**src/rtl/bfifo_pkg.sv**
```systemverilog
// Shared constants and rotating-priority helpers for the bfifo round-robin arbiter.
// Helpers work on an 8-bit vector (the widest supported requester count).
package bfifo_pkg;

    localparam int unsigned DEF_NREQ = 4;
    localparam int unsigned DEF_DW   = 4;
    localparam int unsigned MAX_NREQ = 8;

    // One-hot of the first set bit of req, scanning upward from ptr with wrap at n-1.
    function automatic logic [7:0] rr_onehot(input logic [7:0]  req,
                                             input logic [2:0]  ptr,
                                             input int unsigned n);
        logic [7:0]  gnt;
        logic        found;
        int unsigned idx;
        gnt   = '0;
        found = 1'b0;
        for (int unsigned off = 0; off < MAX_NREQ; off++) begin
            idx = (32'(ptr) + off) % n;
            if ((off < n) && !found && req[idx[2:0]]) begin
                gnt[idx[2:0]] = 1'b1;
                found         = 1'b1;
            end
        end
        return gnt;
    endfunction

    function automatic logic [2:0] onehot_to_idx(input logic [7:0] oh);
        logic [2:0] idx;
        idx = '0;
        for (int unsigned i = 0; i < MAX_NREQ; i++) begin
            if (oh[i]) begin
                idx = idx | 3'(i);
            end
        end
        return idx;
    endfunction

endpackage

```
**src/rtl/bfifo_rr_pick.sv**
```systemverilog
// Combinational rotating-priority picker: first requester at or above the pointer wins.
module bfifo_rr_pick
    import bfifo_pkg::*;
#(
    parameter int unsigned NREQ = DEF_NREQ,
    parameter int unsigned IDW  = $clog2(NREQ)
) (
    input  logic [NREQ-1:0] i_req,
    input  logic [IDW-1:0]  i_ptr,
    output logic [NREQ-1:0] o_gnt,
    output logic [IDW-1:0]  o_idx,
    output logic            o_any
);

    logic [7:0] w_req8;
    logic [2:0] w_ptr3;
    logic [7:0] w_gnt8;
    logic [2:0] w_idx3;
    logic       w_unused_idx;

    always_comb begin
        w_req8              = '0;
        w_req8[NREQ-1:0]    = i_req;
        w_ptr3              = '0;
        w_ptr3[IDW-1:0]     = i_ptr;
    end

    assign w_gnt8 = rr_onehot(w_req8, w_ptr3, NREQ);
    assign w_idx3 = onehot_to_idx(w_gnt8);

    assign o_gnt = w_gnt8[NREQ-1:0];
    assign o_idx = w_idx3[IDW-1:0];
    assign o_any = |w_gnt8;

    // Upper index bits are always zero for small NREQ.
    assign w_unused_idx = ^w_idx3;

endmodule

```
**src/rtl/bfifo_rr_arb.sv**
```systemverilog
// Round-robin arbiter loading one shared holding register that drives a valid/ready output.
// Optional burst lock (input lock) is enabled by defining BFIFO_ARB_LOCK_EN.
module bfifo_rr_arb
    import bfifo_pkg::*;
#(
    parameter int unsigned NREQ = DEF_NREQ,
    parameter int unsigned DW   = DEF_DW,
    parameter int unsigned IDW  = $clog2(NREQ)
) (
    input  logic               clk,
    input  logic               reset,
    input  logic [NREQ-1:0]    v_in,
    input  logic [NREQ*DW-1:0] data_in,
    output logic [NREQ-1:0]    r_out,
    output logic               v_out,
    output logic [DW-1:0]      data_out,
    output logic [IDW-1:0]     id_out,
    input  logic               r_in
`ifdef BFIFO_ARB_LOCK_EN
    ,
    input  logic [NREQ-1:0]    lock
`endif
);

    logic            r_full;
    logic [DW-1:0]   r_data;
    logic [IDW-1:0]  r_id;
    logic [IDW-1:0]  r_ptr;

    logic [NREQ-1:0] w_gnt;
    logic [IDW-1:0]  w_idx;
    logic            w_any;
    logic            w_can_accept;
    logic            w_up;
    logic            w_lock_hit;
    logic [IDW-1:0]  w_ptr_adv;
    logic [IDW-1:0]  w_ptr_nxt;
    logic [DW-1:0]   w_sel;

    bfifo_rr_pick #(
        .NREQ (NREQ),
        .IDW  (IDW)
    ) u_pick (
        .i_req (v_in),
        .i_ptr (r_ptr),
        .o_gnt (w_gnt),
        .o_idx (w_idx),
        .o_any (w_any)
    );

    // Slot refills on the same edge it drains, so a ready downstream never sees a bubble.
    assign w_can_accept = ~r_full | r_in;
    assign w_up         = w_any & w_can_accept;
    assign r_out        = w_gnt & {NREQ{w_can_accept & reset}};

    always_comb begin
        w_sel = '0;
        for (int unsigned i = 0; i < NREQ; i++) begin
            if (w_gnt[i]) begin
                w_sel = data_in[i*DW +: DW];
            end
        end
    end

`ifdef BFIFO_ARB_LOCK_EN
    assign w_lock_hit = |(lock & w_gnt);
`else
    assign w_lock_hit = 1'b0;
`endif

    assign w_ptr_adv = (w_idx == IDW'(NREQ - 1)) ? '0 : w_idx + 1'b1;
    // A locked winner keeps the pointer on itself so its burst keeps priority.
    assign w_ptr_nxt = w_lock_hit ? w_idx : w_ptr_adv;

    always_ff @(posedge clk or negedge reset) begin
        if (!reset) begin
            r_full <= 1'b0;
            r_data <= '0;
            r_id   <= '0;
            r_ptr  <= '0;
        end else if (w_up) begin
            r_full <= 1'b1;
            r_data <= w_sel;
            r_id   <= w_idx;
            r_ptr  <= w_ptr_nxt;
        end else if (r_full && r_in) begin
            r_full <= 1'b0;
        end
    end

    assign v_out    = r_full;
    assign data_out = r_data;
    assign id_out   = r_id;

endmodule

```
**config.mk**
```make
export PLATFORM = ihp-sg13g2
export DESIGN_NAME = bfifo_rr_arb
export DESIGN_NICKNAME = d
export VERILOG_FILES = /design/src/rtl/bfifo_pkg.sv /design/src/rtl/bfifo_rr_pick.sv /design/src/rtl/bfifo_rr_arb.sv
export SDC_FILE = /design/constraint.sdc
export NUM_CORES = 1
export LEC_CHECK = 0
export ABC_AREA = 1
export BUFFER_PORTS_ARGS = -buffer_cell sg13g2_buf_2
export CAP_MARGIN = 20
export CORE_AREA = 25 25 88 91
export DETAILED_ROUTE_END_ITERATION = 8
export DIE_AREA = 0 0 113 116
export GPL_TIMING_DRIVEN = 1
export PLACE_DENSITY = 0.71
export SLEW_MARGIN = 30
export SYNTH_ARGS = -nofsm -noshare
export SYNTH_HDL_FRONTEND = slang
export SYNTH_SLANG_ARGS = --single-unit
```
**constraint.sdc**
```tcl
create_clock -name clk -period 3.9 [get_ports clk]
set_input_delay 0.39 -clock clk [delete_from_list [all_inputs] [get_ports clk]]
set_output_delay 0.39 -clock clk [all_outputs]
set_load 0.01 [all_outputs]
```
# Word-level counts from Yosys, hierarchy flattened
# Index checks and enable logic that the tools add are counted.
# Widths: inputs -> output; s select.
# word_totals
out_inout_bits	11
reg_bits	9
elab_cells	74
inputBits	23
# op_classes
reduce_logical	13
order_cmp	8
eq_ne	1
muxes	36
addsub	4
bitwise_logic	8
# ops
op	n
$mux 8	3
$mux 4	5
$lt 2x4->1 const B	4
$or 8x4->8	2
$mux 1	15
$mux 2	5
$bmux 1 s2	4
$demux 1 s2	4
$ge 2x1->1 const B	4
$logic_and 1x1->1	8
$reduce_or 8->1	1
$add 2x1->2 const B	2
$add 2x2->2 const B	2
$and 4x4->4	1
$or 4x4->4	1
$logic_not 1->1	3
$and 1x1->1	2
$eq 2x2->1 const B	1
$reduce_bool 2->1	1
$not 1->1	1
$or 1x1->1	1

# Longest topological paths before layout
# Gate-level depths: netlist (run 1).
# logic_depth
ltp_word	20
depth_mapped	16
ltp_nobuf	15

# Hierarchy
# From an unflattened synthesis (run 1), not the netlist that was laid out.
# hier_totals
hier_cells	139
area_unflattened_um2	1636.6
# by_module_without_submodules
module	cells_each	area_per_inst_um2	n_inst	seq_area_each_um2
bfifo_rr_arb	71	967.1	1	440.9
bfifo_rr_pick	68	669.5	1	0.0

# Least setup slack after synthesis (run 1)
# No wires, ideal clock.
# synth_timing
path_type	input to output
from	in v_in[3]
to	out r_out[2]
t_arrival_ps	1165
setup_slack_ps	2345
path_buffers	0
path_stages	9
t_required_ps	3510
path_cell_list	nand2_1 > nand2_1 > nand2_1 > nand2_1 > nor2_2 > nand3_1 > nand3_1 > inv_1 > nor2_1
# synth_via
elab_chain_len	13
word_cells_on_any_way	25
cone_classes	15 x mux; 4 x bitwise; 6 x reduce/logical
# synth_rtl
element	line	source
start: declaration	bfifo_rr_arb.sv:12	input logic [NREQ-1:0] v_in,
$bmux 1 s2	bfifo_pkg.sv:20	if ((off < n) && !found && req[idx[2:0]]) begin
$mux 1 (not written as such)	bfifo_pkg.sv:20	
$mux 1	bfifo_pkg.sv:20	
$logic_not 1->1	bfifo_pkg.sv:20	
$logic_and 1x1->1	bfifo_pkg.sv:20	
$mux 1	bfifo_pkg.sv:20	
$logic_not 1->1	bfifo_pkg.sv:20	
$logic_and 1x1->1	bfifo_pkg.sv:20	
$mux 1	bfifo_pkg.sv:20	
$logic_not 1->1	bfifo_pkg.sv:20	
$logic_and 1x1->1	bfifo_pkg.sv:20	
$mux 8 (*)	bfifo_pkg.sv:20	
$and 4x4->4 (*)	bfifo_rr_arb.sv:54	assign r_out = w_gnt & {NREQ{w_can_accept & reset}};
end: declaration	bfifo_rr_arb.sv:14	output logic [NREQ-1:0] r_out,
# Every way passes the cells marked *; elsewhere a longest branch is shown, timed or not. The select of a mux whose other input is x is not followed.

# Worst setup path after layout (run 1)
# layout_timing
from	reg r_ptr[0]
to	out r_out[2]
# layout_via
elab_chain_len	13
word_cells_on_any_way	48
cone_classes	3 x add/sub; 8 x order compare; 23 x mux; 4 x bitwise; 10 x reduce/logical
# layout_rtl
element	line	source
start: declaration	bfifo_rr_arb.sv:28	logic [IDW-1:0] r_ptr;
start signal: assignment	bfifo_rr_arb.sv:85	r_ptr <= w_ptr_nxt;
branches (longest 11 deep; another with $lt 2x4->1)	n/a	
$mux 8 (*)	bfifo_pkg.sv:20	
$and 4x4->4 (*)	bfifo_rr_arb.sv:54	
# Mark *: on every way between the ends. The select of a mux whose other input is x is not followed.

==> results by group, run 1 <==
Hold path
  – Depth of the worst hold-timing path: 2
  – HP Class: reg2reg
  – Hold path start: data_out[3]
  – Sink of the worst hold path: data_out[3]

Finish
  – Area growth, synth to finish: 17.1%
  – Ant. Diodes: 0
  – Fraction of layout cells with a size suffix above 1: 0.239
  – Commonest non-fill, non-tap cells in the layout: nand2_1, buf_2, inv_1
  – Net count, final: ~240
  – Final-layout fill cell count: around 270
  – Commonest non-fill, non-tap cell in the layout: nand2_1
  – Final std cells w/o fill: 218

Yosys
  – Synth Warn #: 1
  – Netlist cell types: 16
  – Xor and xnor area share after synthesis: 0
  – Multiplexer share of the synthesized area: 0
  – Post-synthesis instance total: approximately 180
  – Mapped Nets: between 200 and 250
  – Sequential-to-total area share from yosys stat: 0.245
  – Compound-Gate Fraction of Synth Area: 0.0887
  – Post-Syn Area: approximately 1800 um2
  – Avg Cell Area, Syn: 10.1 um2
  – Largest family of logic cells by synthesized area: simple AND/OR/NAND/NOR gates
  – Synth Register Bits: 9
  – Synthesized-area fraction occupied by and/or/nand/nor cells: 0.557

Worst setup path
  – Worst r2r src: r_ptr[0]
  – Crit end category: primary output
  – R2r endpoint: data_out[0]
  – Worst-path fanout max: 8
  – R2R setup slack: just over 2 ns
  – Worst EP arrival: between 1.5 and 2 ns
  – Req. time, crit path: between 3 and 4 ns
  – Critical path class: reg2out
  – Reg2reg path depth: 16
  – Type of origin of the critical path: register

Die
  – Initial core utilization: 0.449
  – # Taps: 0
  – Width of the die: 113 um
  – # IOs: 34
  – DIE HEIGHT: 116 um
  – Cell Rows: 17
  – Core area: 4010 um2
  – Die footprint: 13100 um2

GRT
  – Initial antenna violation count: 0
  – Total track usage: 0.0477
  – Pin count of the biggest net entering global routing: 9
  – Grt ovf: 0
  – First-pass GRT wire length: 7170 um
  – Vias in the first global route: approximately 1200

Clock network
  – Htree depth: 1
  – Root buf cell: buf_2
  – Clock transition at path regs: 0.05 ns
  – Postcts setup bufs: 0
  – CTS sink cnt: 9
  – CTS Buf Count: 3
  – CTS Hold Bufs: 0
  – CTS Buffer Depth: 2
  – Worst-Skew Late Latency: 0.15 ns
  – CTS tree: built
  – Post-CTS resize count: 0

Drt
  – Metal3 WL: 1890 um
  – Via density: 5.35
  – DR DRC count: 0
  – Wire per inst: between 15 and 20 um
  – Metal2 wire length: 2190 um
  – Via count: approximately 1200
  – 1st-iter DRT viols: 119
  – Router iterations before antenna repair: 4
  – Metal4 wire len: roughly 150 um
  – Antenna Nets Post-Route: 0
  – DRT Wirelength: 4230 um

STA
  – Worst Tran Pin Value: 0.231 ns
  – Final Hold Violating Endpoints: 0
  – Max-fanout violation count: 0
  – FMAX: just under 500 MHz
  – Setup violations, final: 0
  – Post-layout min period: 2.07 ns
  – Final setup TNS: 0 ns
  – Clock skew: 0.00301 ns
  – RSZ-0062 raised after global routing: no
  – Period utilization: 0.532
  – Max Slew Vio Count: 0
  – Slew margin rel.: 0.908

Placement
  – Cells after DPL: 214
  – Port Buffers: 33
  – Hpwl dp: roughly 3700 um
  – GP Congestion: roughly 0.51

Outcome
  – Status: finished clean

Run
  – Max_cap viols: 0
cell usage after synthesis, drive strengths merged:
cell | instances | area share
nor2 | 28 | 0.13
nor3 | 2 | 0.010
nand3 | 15 | 0.076
nor2b | 7 | 0.035
inv | 26 | 0.084
dfrbpq | 9 | 0.24
a21oi | 16 | 0.084
buf | 1 | 0.025
nand2 | 73 | 0.31
o21ai | 1 | 0.0050
nand2b | 1 | 0.0050
cell families after synthesis:
group | Yosys count
and+or+nand+nor | 126
buffers and inverters | 27
DFF | 9
AOI/OAI and AO/OA | 17
metrics by stage:
stage	utilization	worst slack (ns)	instance area, um2	hold WS (ns)
2_1_floorplan	-	2.35	1800	0.298
3_3_place_gp	0.518	2.02	2080	0.284
3_5_place_dp	0.518	2.01	2080	0.284
6_report	0.526	1.83	2110	0.296
5_1_grt	0.526	1.61	2110	0.327
4_1_cts	0.526	1.84	2110	0.301
worst max-delay path by stage:
stage | from | end | depth (start not counted)
after floorplan | v_in[3] | r_out[2] | 9
after global placement | v_in[1] | r_out[2] | 11
after detailed placement | v_in[1] | r_out[2] | 11
after CTS | r_ptr[0] | r_out[2] | 12
after global routing | r_ptr[0] | r_out[2] | 12
final | r_ptr[0] | r_out[2] | 12
critical path: stages (launching register included):
cell and delay, ns:
dfrbpq_1 0.22, buf_1 0.19, inv_4 0.07, nand2_1 0.05, nand2_1 0.07, nand2_1 0.04, nand2_1 0.16, nor2_2 0.13
nand3_1 0.20, nand3_1 0.16, inv_1 0.07, nor2_1 0.06, buf_2 0.10
area by class of cell:
type                       count  area [um2]  area share
timing repair buffer          36         321       0.152
sequential                     9         441       0.209
clock buffer                   3        27.2      0.0129
clock inverter                 1        5.44     0.00258
multi-input combinational    143        1160       0.552
inverter                      26         151      0.0714
routing by layer:
layer,track usage,up-vias,part of all wire
Metal1,-,630,-
Metal2,0.121,507,0.52
Metal3,0.0742,29,0.45
Metal4,0,0,0.035
Metal5,0,-,0
registers in the layout, summed over array words and instances (netlist names):
signal,count
id_out,2
r_ptr,2
v_out,1
data_out,4
Power of run 1 is not shown: default switching activity piles up to over one toggle a cycle in this logic, so the estimate is an artifact.
==> inputs of run 2 (changes only) <==
Clock period 3.9 ns to 2 ns, I/O delays scaled along.
==> run 2 against run 1 <==
  * Non-clock buffer count is 4 higher
  * Flip-flop and latch count stayed put
  * Setup slack worse by 1.6 ns
  * Utilization is 1.1 points higher
  * Clock skew is 0.0054 ns higher
  * Count of clock-buffer cells in the layout stayed put
  * Sequential share of layout area is 0.42 points lower
  * Largest cell class unchanged
==> results by group, run 2 (synthesis results as in run 1) <==
STA
  – Max Slew Vio Count: 0
  – Max-fanout violation count: 0
  – Final Hold Violating Endpoints: 0
  – Period utilization: 0.893
  – Clock skew: around 0.0084 ns
  – Slew margin rel.: 0.911
  – Setup violations, final: 0
  – RSZ-0062 raised after global routing: no
  – Post-layout min period: 1.79 ns
  – Worst Tran Pin Value: 0.222 ns
  – Final setup TNS: 0 ns
  – Final worst slack: 0.214 ns
  – FMAX: 560 MHz

Die
  – Initial core utilization: 0.449
  – Core area: 4010 um2
  – Die footprint: 13100 um2
  – Width of the die: between 100 and 150 um
  – Cell Rows: 17
  – # Taps: 0
  – # IOs: 34
  – DIE HEIGHT: between 100 and 150 um

Worst setup path
  – CP top delay family: simple AND/OR/NAND/NOR gates
  – Critical Path, Cell by Cell: buf_1, inv_4, nand2_1, a21oi_1, nor2_1, nand2_1, nor3_1, nor2_2, nand2_1, inv_1, nor2_1, buf_2
  – CP startpoint: r_ptr[0]
  – Worst-path fanout max: 8
  – Type of origin of the critical path: register
  – Worst EP arrival: 1.59 ns
  – Max stage delay on crit path: between 0.2 and 0.25 ns
  – Worst r2r src: r_ptr[0]
  – Req. time, crit path: between 1.5 and 2 ns
  – Critical path class: reg2out
  – CP dominant cell by count: nand2_1
  – Crit end category: primary output
  – WP buf/inv: 4
  – CP max-delay cell: dfrbpq_1

Clock network
  – Htree depth: 1
  – CTS Buffer Depth: 2
  – CTS sink cnt: 9
  – Clock transition at path regs: about 0.05 ns
  – CTS Buf Count: 3
  – CTS tree: built
  – CTS Hold Bufs: 0
  – Root buf cell: buf_2
  – Worst-Skew Late Latency: 0.16 ns

Drt
  – 1st-iter DRT viols: 117
  – Via density: 5.36
  – Router iterations before antenna repair: 4
  – DRT Wirelength: 4300 um
  – Antenna Nets Post-Route: 0
  – Via count: 1189
  – Wire per inst: 19.4 um
  – DR DRC count: 0

GRT
  – Grt ovf: 0
  – Initial antenna violation count: 0
  – First-pass GRT wire length: around 7000 um
  – Total track usage: 0.0466
  – Vias in the first global route: about 1200
  – Pin count of the biggest net entering global routing: 9

Finish
  – Commonest non-fill, non-tap cells in the layout: nand2_1, buf_2, inv_1
  – Net count, final: 246
  – Area growth, synth to finish: 19.6%
  – Final std cells w/o fill: 222
  – Commonest non-fill, non-tap cell in the layout: nand2_1
  – Fraction of layout cells with a size suffix above 1: 0.248
  – Max reg flops: 4
  – Ant. Diodes: 0
  – Final-layout fill cell count: 271
  – Post-route cell area: 2150 um2

Outcome
  – Status: finished clean

Run
  – Max_cap viols: 0

Placement
  – Port Buffers: 33
  – Cells after DPL: around 220
  – Hpwl dp: ~3700 um
  – Pre-CTS WS: approximately 0.15 ns
  – GP Congestion: 0.535
  – Placed cell area: 2080 um2

Hold path
  – HP Class: in2async
==> run 2: cell types whose count changed in the layout (fill, tap and decap cells not counted), sizes merged <==
cell / change
buf: +4
==> run 2: through the flow <==
step / util / hold slack (ns)
2_1_floorplan: - / 0.297
3_3_place_gp: 0.519 / 0.286
3_5_place_dp: 0.519 / 0.284
4_1_cts: 0.528 / 0.243
5_1_grt: 0.537 / 0.236
6_report: 0.537 / 0.244
==> run 2: layout make-up <==
type	count	area (um2)	area share
clock buffer	3	27.2	0.0126
clock inverter	1	5.44	0.00253
sequential	9	441	0.205
multi-input combinational	143	1170	0.544
inverter	26	151	0.0700
timing repair buffer	40	357	0.166
==> run 2: metal layers <==
layer / GRT usage / wire length, um
Metal2: 0.121 / 2280
Metal3: 0.0705 / 1900
Metal5: 0 / 0
Metal4: 0 / 113
==> run 2: worst paths after layout <==
check | slack, ns | end | cells past startpoint
worst min register to register | 0.30 | data_out[2] | 2
max in group asynchronous | 1.52 | v_out | 2
worst min-delay path | 0.24 | id_out[0] | 1
min in group clk | 0.30 | data_out[2] | 2
worst max-delay path | 0.21 | r_out[3] | 12
worst max register to register | 0.29 | data_out[1] | 15
==> run 2: timing repair <==
item                                    4_1_cts  5_1_grt
gates resized for setup                       0        2
endpoints found under the setup margin        0       10
setup buffers                                 0        3
Power of run 2 is left out for the same reason.
==> inputs of run 3 (changes only) <==
Settings changed: PLACE_DENSITY 0.71 to 0.81.
==> run 3 against run 2 <==
  * Register-to-register slack lost 0.07 ns
  * Flip-flop and latch count stayed put
  * Via count is 2.8% lower
  * Die area did not move
  * First-iteration DRC count down 20%
  * Largest cell class unchanged
  * Non-clock buffer count down 2
  * Fmax decreased by 1.4%
  * Count of clock-buffer cells in the layout unchanged
==> results by group, run 3 (synthesis results as in run 1) <==
Drt
  – Metal2 wire length: between 2000 and 2500 um
  – 1st-iter DRT viols: 94
  – Via density: about 5.3
  – DR DRC count: 0
  – Router iterations before antenna repair: 4
  – Antenna Nets Post-Route: 0
  – Metal3 WL: 1750 um
  – DRT Wirelength: 4120 um
  – Metal4 wire len: a little over 50 um
  – Via count: 1156
  – Wire per inst: about 19 um

STA
  – Hold WS: 0.213 ns
  – Max-fanout violation count: 0
  – Final Hold Violating Endpoints: 0
  – Period utilization: 0.906
  – Setup violations, final: 0
  – Worst Tran Pin Value: 0.225 ns
  – Post-layout min period: 1.81 ns
  – Slew margin rel.: 0.910
  – Final setup TNS: 0 ns
  – Clock skew: 0.00161 ns
  – FMAX: 552 MHz
  – RSZ-0062 raised after global routing: no
  – Max Slew Vio Count: 0

Finish
  – Area growth, synth to finish: 18.0%
  – Commonest non-fill, non-tap cell in the layout: nand2_1
  – Commonest non-fill, non-tap cells in the layout: nand2_1, buf_2, inv_1
  – Net count, final: 244
  – Finished Core Util: 0.530
  – Max reg flops: 4
  – Multi-input gate area: 1160 um2
  – Ant. Diodes: 0
  – Storage element area: roughly 440 um2
  – Fraction of layout cells with a size suffix above 1: 0.241
  – Final-layout fill cell count: 273

Clock network
  – CTS Buf Count: 3
  – Worst-Skew Late Latency: around 0.15 ns
  – Root buf cell: buf_2
  – CTS sink cnt: 9
  – CTS Buffer Depth: 2
  – CTS tree: built
  – Clock transition at path regs: 0.05 ns
  – Htree depth: 1
  – CTS Hold Bufs: 0

Worst setup path
  – Reg2reg path depth: 16
  – CP startpoint: r_ptr[0]
  – Crit path to: r_out[3]
  – Worst EP arrival: 1.61 ns
  – Worst r2r src: r_ptr[0]
  – R2r endpoint: id_out[1]
  – Critical path class: reg2out
  – Crit end category: primary output
  – Worst-path fanout max: 8
  – Req. time, crit path: 1.80 ns
  – R2R setup slack: approximately 0.22 ns
  – Type of origin of the critical path: register

GRT
  – Pin count of the biggest net entering global routing: 9
  – Initial antenna violation count: 0
  – Total track usage: 0.0448
  – Grt ovf: 0
  – Vias in the first global route: 1179
  – First-pass GRT wire length: 6740 um

Die
  – Die footprint: 13100 um2
  – # IOs: 34
  – Initial core utilization: 0.449
  – Core area: around 4000 um2
  – DIE HEIGHT: 116 um
  – Width of the die: ~110 um
  – Cell Rows: 17
  – # Taps: 0

Hold path
  – HP Class: in2async

Placement
  – Hpwl dp: 3530 um
  – Port Buffers: 33
  – GP Congestion: 0.540

Run
  – Max_cap viols: 0

Outcome
  – Status: finished clean
==> run 3: routing by layer <==
| metal | track usage | vias up | part of all wire |
|---|---|---|---|
| Metal5 | 0 | - | 0 |
| Metal4 | 0 | 0 | 0.012 |
| Metal3 | 0.0675 | 11 | 0.42 |
| Metal2 | 0.116 | 508 | 0.56 |
| Metal1 | - | 637 | - |
==> run 3: how the worst min path moves through the flow <==
stage                        endpoint
after floorplan           data_out[0]
after global placement      id_out[0]
after detailed placement    id_out[0]
after CTS                       v_out
after global routing            v_out
final                           v_out
==> run 3: critical path, cell delays in order, from the launching register on <==
cell and delay, ns:
dfrbpq_1 0.23, buf_2 0.15, inv_4 0.06, nand2_1 0.05
nand2_1 0.06, nand2_1 0.04, nand2_1 0.16, nor2_2 0.14
nand3_1 0.23, nand2_1 0.12, inv_1 0.06, nor2_1 0.06
buf_2 0.10
==> run 3: cell type report <==
class                   count  area share
multi-input cells         143       0.547
flip-flops and latches      9       0.208
repair buffers             38       0.159
inverters                  26      0.0709
clock buffers               3      0.0128
clock inverters             1     0.00256
==> run 3: timing repair <==
item	in CTS	in global routing
hold endpoints to repair	0	0
setup endpoints to repair	0	12
setup buffers	0	1
gates resized for setup	0	1
==> run 3: stage by stage <==
step	setup WS (ns)	cells	area (um2)
floorplan	0.633	179	1800
global placement	0.245	215	2080
detailed placement	0.198	215	2080
CTS	0.126	219	2120
global route	0.00411	220	2120
finish	0.189	220	2120
Power of run 3 is left out for the same reason.
